File: config.mk
export PLATFORM = ihp-sg13g2
export DESIGN_NAME = clk_tick_timer
export DESIGN_NICKNAME = d
export VERILOG_FILES = /design/src/rtl/clk_tick_timer.sv
export SDC_FILE = /design/constraint.sdc
export NUM_CORES = 1
export LEC_CHECK = 0
export ABC_AREA = 1
export BUFFER_PORTS_ARGS = -buffer_cell sg13g2_buf_2
export CAP_MARGIN = 20
export CORE_MARGIN = 18
export CORE_UTILIZATION = 61
export CTS_CLUSTER_DIAMETER = 120
export DETAILED_ROUTE_END_ITERATION = 8
export PLACE_DENSITY = 0.84
export RECOVER_POWER = 50
export SLEW_MARGIN = 20
export SYNTH_ARGS = -nofsm -noshare
export SYNTH_HDL_FRONTEND = slang
export SYNTH_SLANG_ARGS = --single-unit
File: constraint.sdc
create_clock -name clk_in -period 2.8 [get_ports clk_in]
set_input_delay 0.56 -clock clk_in [delete_from_list [all_inputs] [get_ports clk_in]]
set_output_delay 0.56 -clock clk_in [all_outputs]
set_load 0.1 [all_outputs]
File: src/rtl/clk_tick_timer.sv
// clk_tick_timer
// Samples a divided clock (tick_clk_in) as plain data in the clk_in domain,
// emits a one-cycle tick per rising edge, and drives a loadable down-counter
// timer (one-shot or periodic) from those ticks. Nothing is clocked off the
// divided clock.
// Optional build macro: CLK_TICK_SYNC_EN adds a two-flop synchronizer ahead of
// the edge detector so tick_clk_in may be asynchronous to clk_in (+2 cycles
// of tick latency).
module clk_tick_timer #(
  parameter int WIDTH = 16
) (
  input  logic             clk_in,
  input  logic             rst,
  input  logic             tick_clk_in,
  input  logic             load,
  input  logic [WIDTH-1:0] load_val,
  input  logic             start,
  input  logic             stop,
  input  logic             periodic,
  output logic [WIDTH-1:0] count,
  output logic             running,
  output logic             tick,
  output logic             expired
);

  typedef enum logic {
    S_IDLE = 1'b0,
    S_RUN  = 1'b1
  } state_t;

  state_t           r_state;
  logic [WIDTH-1:0] r_count;
  logic [WIDTH-1:0] r_reload;
  logic             r_running;
  logic             r_expired;
  logic             r_t0;
  logic             r_t1;
  logic             w_tick_src;
  logic             w_tick;

`ifdef CLK_TICK_SYNC_EN
  logic r_s0;
  logic r_s1;

  // Two-flop synchronizer; resets high so an input held high gives no tick.
  always_ff @(posedge clk_in or posedge rst) begin
    if (rst) begin
      r_s0 <= 1'b1;
      r_s1 <= 1'b1;
    end else begin
      r_s0 <= tick_clk_in;
      r_s1 <= r_s0;
    end
  end

  assign w_tick_src = r_s1;
`else
  // Divided clock comes from the same clk_in domain, so sample it directly.
  assign w_tick_src = tick_clk_in;
`endif

  // Edge-detect history; both reset high so no spurious tick out of reset.
  always_ff @(posedge clk_in or posedge rst) begin
    if (rst) begin
      r_t0 <= 1'b1;
      r_t1 <= 1'b1;
    end else begin
      r_t0 <= w_tick_src;
      r_t1 <= r_t0;
    end
  end

  assign w_tick = r_t0 & ~r_t1;

  // Timer FSM; per-cycle priority is stop, load, start, tick.
  always_ff @(posedge clk_in or posedge rst) begin
    if (rst) begin
      r_state   <= S_IDLE;
      r_count   <= '0;
      r_reload  <= '0;
      r_running <= 1'b0;
      r_expired <= 1'b0;
    end else begin
      r_expired <= 1'b0;
      case (r_state)
        S_IDLE: begin
          // stop in IDLE simply holds; ticks are ignored while idle.
          if (!stop) begin
            if (load) begin
              r_count  <= load_val;
              r_reload <= load_val;
            end else if (start && (r_count != '0)) begin
              r_state   <= S_RUN;
              r_running <= 1'b1;
            end
          end
        end
        S_RUN: begin
          if (stop) begin
            // count holds so a later start resumes where we left off
            r_state   <= S_IDLE;
            r_running <= 1'b0;
          end else if (load) begin
            // restart with the new value; any coincident tick is dropped
            r_count  <= load_val;
            r_reload <= load_val;
            if (load_val == '0) begin
              r_state   <= S_IDLE;
              r_running <= 1'b0;
            end
          end else if (w_tick) begin
            if (r_count > WIDTH'(1)) begin
              r_count <= r_count - WIDTH'(1);
            end else begin
              r_expired <= 1'b1;
              if (periodic) begin
                // reload directly so count never shows 0 in periodic mode
                r_count <= r_reload;
              end else begin
                r_count   <= '0;
                r_state   <= S_IDLE;
                r_running <= 1'b0;
              end
            end
          end
        end
        default: begin
          r_state   <= S_IDLE;
          r_running <= 1'b0;
        end
      endcase
    end
  end

  assign count   = r_count;
  assign running = r_running;
  assign tick    = w_tick;
  assign expired = r_expired;

endmodule
==> results of run 1 <==
## layer usage
layer / wire length, um / up-vias / part of all wire
Metal5: 0 / - / 0
Metal4: 270 / 0 / 0.034
Metal3: 3874 / 64 / 0.48
Metal2: 3889 / 1035 / 0.48
Metal1: - / 1167 / -
## power breakdown
part,switching (mW),internal [mW]
Sequential,0.0440,0.791
Clock,0.133,0.121
Combinational,0.273,0.0967
Total,0.450,1.01
## cell families after synthesis
logic type | Yosys count | synth area share
buffers and inverters | 50 | 0.08603
flip-flops | 37 | 0.4362
XOR/XNOR | 4 | 0.01397
AND/OR/NAND/NOR | 190 | 0.3764
AO/OA/AOI/OAI | 40 | 0.08734
## metrics by stage
step                total power [mW]  setup WS [ns]  hold WS, ns  instances    util
floorplan                      1.120          1.177       0.1931        321       -
global placement               1.205          1.069       0.2008        372  0.6984
detailed placement             1.209          1.051       0.2032        372  0.6984
CTS                            1.462          1.163       0.2143        384  0.7210
global route                   1.523         0.9253       0.2263        384  0.7196
finish                         1.459          1.078       0.2106        384  0.7196
## flip-flops by register name, summed over array words and instances, names as in the netlist
register,count
count,16
r_reload,16
expired,1
r_state,1
r_t0,1
r_t1,1
running,1
## area by class of cell
class / instances / area [sq um]
Sequential cell: 37 / 1813
Clock buffer: 9 / 130.6
Fill cell: 324 / 1827
Inverter: 36 / 206.8
Multi-Input combinational cell: 234 / 1981
Clock inverter: 3 / 16.33
Timing Repair Buffer: 65 / 540.7
## worst paths after layout
kind,start,endpoint,slack [ns],cells after the start
max,count[1],count[6],1.08,11
min,r_t0,r_t1,0.21,0
max reg2reg,count[1],count[6],1.08,11
min reg2reg,r_t0,r_t1,0.21,0
max in group asynchronous,rst,count[14],1.56,4
min in group asynchronous,rst,r_reload[8],0.67,2
## cells in the mapped netlist, drive strengths merged
| cell | instances |
|---|---|
| a21oi | 38 |
| and2 | 1 |
| buf | 14 |
| dfrbpq | 37 |
| inv | 36 |
| nand2 | 85 |
| nand2b | 2 |
| nand3 | 26 |
| nand4 | 4 |
| nor2 | 54 |
| nor2b | 10 |
| nor3 | 3 |
| nor4 | 5 |
| o21ai | 2 |
| xnor2 | 2 |
| xor2 | 2 |
==> results_dict.tcl, run 1 <==
set metrics [dict create \
    status "finished, final reports clean" \
    critical_path.top_delay_family "simple AND/OR/NAND/NOR gates" \
    synth_seq_cells 37 \
    synthTopCellsByArea "dfrbpq_1 (44%), nand2_1 (14%), a21oi_1 (8.3%)" \
    grtUsageTotal 0.08317 \
    wl_mm 8.033 \
    place.gp.congestion 0.5064 \
    core_area_sq_um 6516 \
    drtIter0Drc 114 \
    ys_seq_area_frac 0.4362 \
    fp.dieH_um 118.5 \
    min_period_ns 1.722 \
    area_growth_pct 12.84 \
    drc 0 \
    cts_setup_buffers 0 \
    drive_above_1_share 0.1797 \
    post_cts_resized 0 \
    yosysTopAreaCell "dfrbpq_1" \
    detail_route.wl_per_cell_um 20.92 \
    tritoncts "built" \
    fin_area_sq_um 4688 \
    clk_path_buf_depth 2 \
    grtUsagemetal2 0.2010 \
    antenna_left 0 \
    vias 2266 \
    period_share 0.6150 \
    crit_top_cell "nand2_1" \
    maxCapViolCount 0 \
    cp-end-kind "flop" \
    drv_slew 0 \
    via_per_inst 5.901 \
    insertion_delay_ns 0.23 \
    grt_use_metal4 0 \
    grt_pass1_wl_mm 12.96 \
    max_slew_margin 0.8324 \
    path_clk_slew_ns 0.04 \
    pin_count 42 \
    cpPeakStageDelay_ns 0.24 \
    fin_setup_tns_ns 0 \
    grt-busiest-layer "Metal2" \
    synth_top_area_frac 0.4362 \
    drv_fanout 0 \
    cp-start-kind "flop" \
    worst_ep_required_time_ns 2.91 \
    clock-root-buffer "buf_4" \
    crit_chain "nor2_2 -> nand2_2 -> inv_4 -> nand4_1 -> nand2_1 -> buf_1 -> buf_1 -> nand3_1 -> nand2_1 -> nand2_1 -> nand2_1" \
    grt-ovfl-total 0 \
    die_w_um 118.5 \
    nWellTaps 0 \
    clock_skew_ns 0.006170 \
    synth_cell_types 21 \
    die_area_sq_um 14050 \
    grt_pass1_vias 2289 \
    crit_arrival_ns 1.83 \
    synth_fp_nets 344 \
    layout_commonest_cell "nand2_1" \
    antenna_cells 0 \
    path_max_fanout 8 \
    cts_buffers 9 \
    grtUsagemetal3 0.1391 \
    rsz0062_at_grt "no" \
    cp.buffers_inverters 3 \
    power.leakage_nw 135.3 \
    cts_sinks 37 \
    final_cell_mix "nand2_1 (83), a21oi_1 (38), buf_2 (38)" \
    hold_violations 0 \
    hpwl_mm 6.195 \
    num_rows 21 \
    holdCritPathClass "flop to flop" \
    synth_area_per_cell_sq_um 12.94 \
    crit_slowest_cell "dfrbpq_1" \
    fin_nets 406 \
    placedInstanceArea_sq_um 4551 \
    peakVddDrop_mv 2.544 \
    drtPass1Iterations 4 \
    cts_hold_buf 0 \
    synth.cell_area_sq_um 4155 \
    max_freq_ghz 0.5807 \
    start_util 0.6377 \
    io_buffer_count 41 \
    htree_num_levels 3 \
    syn-instance-count 321 \
    grt_max_degree 9 \
    path_class "flop to flop" \
    tightestPinTransition_ns 0.4201 \
    setup_viol 0 \
    antenna_found_initial 0 \
    powerDensity_nw_per_um2 311.1 \
    ys.warnings.count 1 \
]
Power figures use the tool's default switching activity.
==> inputs of run 2 (changes only) <==
--- a/config.mk
+++ b/config.mk
@@ -9,10 +9,10 @@
 export BUFFER_PORTS_ARGS = -buffer_cell sg13g2_buf_2
 export CAP_MARGIN = 20
 export CORE_MARGIN = 18
-export CORE_UTILIZATION = 61
+export CORE_UTILIZATION = 57
 export CTS_CLUSTER_DIAMETER = 120
 export DETAILED_ROUTE_END_ITERATION = 8
-export PLACE_DENSITY = 0.84
+export PLACE_DENSITY = 0.79
 export RECOVER_POWER = 50
 export SLEW_MARGIN = 20
 export SYNTH_ARGS = -nofsm -noshare
==> constraint.sdc (replaced) <==
create_clock -name clk_in -period 1.68 [get_ports clk_in]
set_input_delay 0.336 -clock clk_in [delete_from_list [all_inputs] [get_ports clk_in]]
set_output_delay 0.336 -clock clk_in [all_outputs]
set_load 0.1 [all_outputs]
==> results_dict.tcl, run 2 (same netlist as run 1, synthesis figures left out) <==
set metrics [dict create \
    status "finished, final reports clean" \
    antenna_found_initial 0 \
    die_area_sq_um 14730 \
    drv_slew 0 \
    fp.dieH_um 121.4 \
    detail_route.wl_per_cell_um 19.99 \
    fin_setup_tns_ns 0 \
    tritoncts "built" \
    area_growth_pct 13.80 \
    start_util 0.5881 \
    period_share 0.8918 \
    cp-end-kind "flop" \
    maxCapViolCount 0 \
    drtIter0Drc 110 \
    grt_pass1_vias 2211 \
    die_w_um 121.4 \
    path_max_fanout 8 \
    fin_util 0.6692 \
    wl_metal4_um 120 \
    grt-ovfl-total 0 \
    area.sequential_sq_um 1813 \
    powerDensity_nw_per_um2 508.8 \
    drc 0 \
    peakVddDrop_mv 6.522 \
    antenna_left 0 \
    htree_num_levels 3 \
    setup_viol 0 \
    drive_above_1_share 0.1907 \
    grt_pass1_wl_mm 12.57 \
    min_period_ns 1.498 \
    final_cell_mix "nand2_1 (82), buf_2 (42), a21oi_1 (38)" \
    wl_mm 7.755 \
    grtUsageTotal 0.07782 \
    multi_input_area_sq_um 1985 \
    path_clk_slew_ns 0.05 \
    power.leakage_nw 168.7 \
    place.gp.congestion 0.4978 \
    max_slew_margin 0.8340 \
    cts_setup_buffers 0 \
    cts_sinks 37 \
    drtPass1Iterations 4 \
    worst_ep_required_time_ns 1.79 \
    num_rows 22 \
    grt_max_degree 9 \
    drv_fanout 0 \
    fin_nets 410 \
    clock_skew_ns 0.009291 \
    path_class "flop to flop" \
    cts_buffers 9 \
    rsz0062_at_grt "no" \
    insertion_delay_ns 0.23 \
    clk_path_buf_depth 2 \
    cts_hold_buf 0 \
    clock-root-buffer "buf_4" \
    via_per_inst 5.515 \
    vias 2140 \
    antenna_cells 0 \
    pin_count 42 \
    crit_arrival_ns 1.60 \
    hold_violations 0 \
    tightestPinTransition_ns 0.4162 \
    post_cts_resized 0 \
    metal2Wirelength_mm 3.748 \
    core_area_sq_um 7065 \
    timing.hold.ws_ns 0.2145 \
    layout_commonest_cell "nand2_1" \
    holdCritPathClass "flop to flop" \
    hpwl_mm 6.344 \
    nWellTaps 0 \
    max_freq_ghz 0.6674 \
    cp-start-kind "flop" \
    dr_wl_metal3_mm 3.885 \
    fillCellCount 365 \
    io_buffer_count 41 \
]
[run 2: stage by stage]
step / worst slack [ns] / std cells / power [mW] / instance area [sq um]
after floorplan: 0.05676 / 321 / 1.867 / 4155
after global placement: 0.2725 / 376 / 2.012 / 4585
after detailed placement: 0.2082 / 376 / 2.018 / 4585
after CTS: 0.1934 / 388 / 2.416 / 4732
after global routing: 0.01168 / 388 / 2.513 / 4728
final: 0.1817 / 388 / 2.406 / 4728
[run 2: layout make-up]
type | count | share of cell area
clock buffers | 9 | 0.02763
clock inverters | 3 | 0.003454
inverters | 36 | 0.04375
multi-input cells | 234 | 0.4198
flip-flops and latches | 37 | 0.3833
repair buffers | 69 | 0.1220
[run 2: worst paths after layout]
kind	from	end	slack, ns	depth (start not counted)
worst max-delay path	count[1]	count[9]	0.18	11
worst min-delay path	r_t0	r_t1	0.21	0
worst max register to register	count[1]	count[9]	0.18	11
worst min register to register	r_t0	r_t1	0.21	0
max in group asynchronous	rst	count[0]	0.90	3
min in group asynchronous	rst	count[15]	0.47	2
[run 2: worst max-delay path, stage by stage (launching register included)]
cell	delay, ns
dfrbpq_1	0.23
nor2_2	0.11
nand2_2	0.14
inv_4	0.06
nand4_1	0.21
nand2_2	0.12
buf_2	0.13
buf_2	0.12
nand3_1	0.09
nand2_1	0.06
nand2_1	0.07
nand2_1	0.04
[run 2: report_power, final]
group	total, mW	switching, mW	internal [mW]
Clock	0.401	0.199	0.201
Sequential	1.40	0.0757	1.32
Combinational	0.610	0.446	0.164
Total	2.41	0.721	1.68
[run 2: layer usage]
metal | global-route usage | part of all wire
Metal5 | 0 | 0
Metal4 | 0 | 0.015
Metal3 | 0.1395 | 0.50
Metal2 | 0.1751 | 0.48
==> inputs of run 3 (changes only) <==
==> constraint.sdc (replaced) <==
create_clock -name clk_in -period 1.6 [get_ports clk_in]
set_input_delay 0.32 -clock clk_in [delete_from_list [all_inputs] [get_ports clk_in]]
set_output_delay 0.32 -clock clk_in [all_outputs]
set_load 0.1 [all_outputs]
==> results_dict.tcl, run 3 (same netlist as run 1, synthesis figures left out) <==
set metrics [dict create \
    status "finished, final reports clean" \
    antenna_left 0 \
    holdCritPathClass "input port to flop" \
    powerDensity_nw_per_um2 534.6 \
    max_freq_ghz 0.7237 \
    cp-start-kind "flop" \
    clock-root-buffer "buf_4" \
    detail_route.wl_per_cell_um 20.64 \
    antenna_found_initial 0 \
    dp_slack_ns 0.1903 \
    grt_max_degree 9 \
    fin_nets 412 \
    grt_pass1_wl_mm 12.50 \
    cts_sinks 37 \
    drv_fanout 0 \
    start_util 0.5881 \
    die_area_sq_um 14730 \
    fp.dieH_um 121.4 \
    comb_power_share 0.254 \
    tritoncts "built" \
    worst_ep_required_time_ns 1.71 \
    intPower_mw 1.770 \
    p_sw_mw 0.7665 \
    switching_share 0.3021 \
    htree_num_levels 3 \
    p_clk_frac 0.168 \
    place.gp.congestion 0.5112 \
    insertion_delay_ns 0.23 \
    clk_path_buf_depth 2 \
    area_growth_pct 14.19 \
    max_slew_margin 0.8931 \
    via_per_inst 5.549 \
    ff2ff_setup_slack_ns 0.22 \
    path_class "flop to flop" \
    setup_viol 0 \
    min_period_ns 1.382 \
    final_cell_mix "nand2_1 (82), buf_2 (41), a21oi_1 (38)" \
    placedInstanceArea_sq_um 4596 \
    drive_above_1_share 0.1897 \
    cp-end-kind "flop" \
    core_area_sq_um 7065 \
    rsz0062_at_grt "no" \
    timing.hold.ws_ns 0.1923 \
    crit_arrival_ns 1.49 \
    pin_count 42 \
    fin_setup_tns_ns 0 \
    fillCellCount 391 \
    io_buffer_count 41 \
    power.leakage_nw 162.9 \
    antenna_cells 0 \
    peakVddDrop_mv 6.833 \
    nWellTaps 0 \
    seqPwrFrac 0.578 \
    drtIter0Drc 116 \
    drc 0 \
    tightestPinTransition_ns 0.2680 \
    path_clk_slew_ns 0.04 \
    grtUsageTotal 0.07874 \
    grt-ovfl-total 0 \
    wl_mm 8.050 \
    timing.final.ws_setup_ns 0.2183 \
    cts_buffers 9 \
    clock_skew_ns 0.005481 \
    grt_pass1_vias 2216 \
    hpwl_mm 6.488 \
    path_max_fanout 8 \
    fin_area_sq_um 4745 \
    layout_commonest_cell "nand2_1" \
    die_w_um 121.4 \
    hold_violations 0 \
    vias 2164 \
    num_rows 22 \
    maxCapViolCount 0 \
    period_share 0.8636 \
    drv_slew 0 \
    drtPass1Iterations 4 \
]
run 3: changes by cell type in the layout (fill, tap and decap cells not counted), sizes merged:
cell	delta
buf	+2
run 3: repair_timing:
action | in CTS | in global routing
setup buffers | 0 | 1
hold endpoints to repair | 0 | 0
hold buffers | 0 | 0
gates resized for setup | 0 | 0
setup endpoints to repair | 0 | 1
run 3: layer usage:
metal,GRT usage,wire (um),vias to the layer above
Metal4,0,93,0
Metal2,0.1800,3974,962
Metal5,0,0,-
Metal1,-,-,1180
Metal3,0.1390,3982,22
run 3: path summary, 6_finish.rpt:
path                            cells past startpoint        start        to
worst max-delay path                               11     count[7]  count[5]
worst min-delay path                                2  tick_clk_in      r_t0
worst max register to register                     11     count[7]  count[5]
worst min register to register                      0         r_t0      r_t1
max in group asynchronous                           4          rst   r_state
min in group asynchronous                           2          rst  count[5]
run 3: critical path: stages (launching register included):
cell and delay, ns:
dfrbpq_1 0.23, nor2_2 0.10, nand2_2 0.07, nor2_2 0.13
nand4_1 0.18, nand2_2 0.11, buf_1 0.17, nor2_1 0.07
nor2_2 0.06, nand2_1 0.05, nand2_1 0.05, nand2_1 0.05
run 3: cell type report:
cell class | count | area (sq um) | area share
clock buffer | 9 | 130.6 | 0.02753
clock inverter | 3 | 16.33 | 0.003442
inverter | 36 | 206.8 | 0.04359
multi-input combinational | 234 | 1989 | 0.4191
sequential | 37 | 1813 | 0.3820
timing repair buffer | 71 | 589.7 | 0.1243
run 3: stage by stage:
step             util  std cells  total power, mW
2_1_floorplan       -        321            1.961
6_report       0.6715        390            2.537
3_3_place_gp   0.6505        377            2.112
3_5_place_dp   0.6505        377            2.123
5_1_grt        0.6715        390            2.644
4_1_cts        0.6713        389            2.548
run 3: power by group through the flow:
stage,registers (mW),clock network [mW],logic [mW]
6_report,1.47,0.425,0.645
5_1_grt,1.48,0.470,0.694
4_1_cts,1.47,0.434,0.647
3_5_place_dp,1.48,0,0.644
3_3_place_gp,1.47,0,0.638
2_1_floorplan,1.71,0,0.253
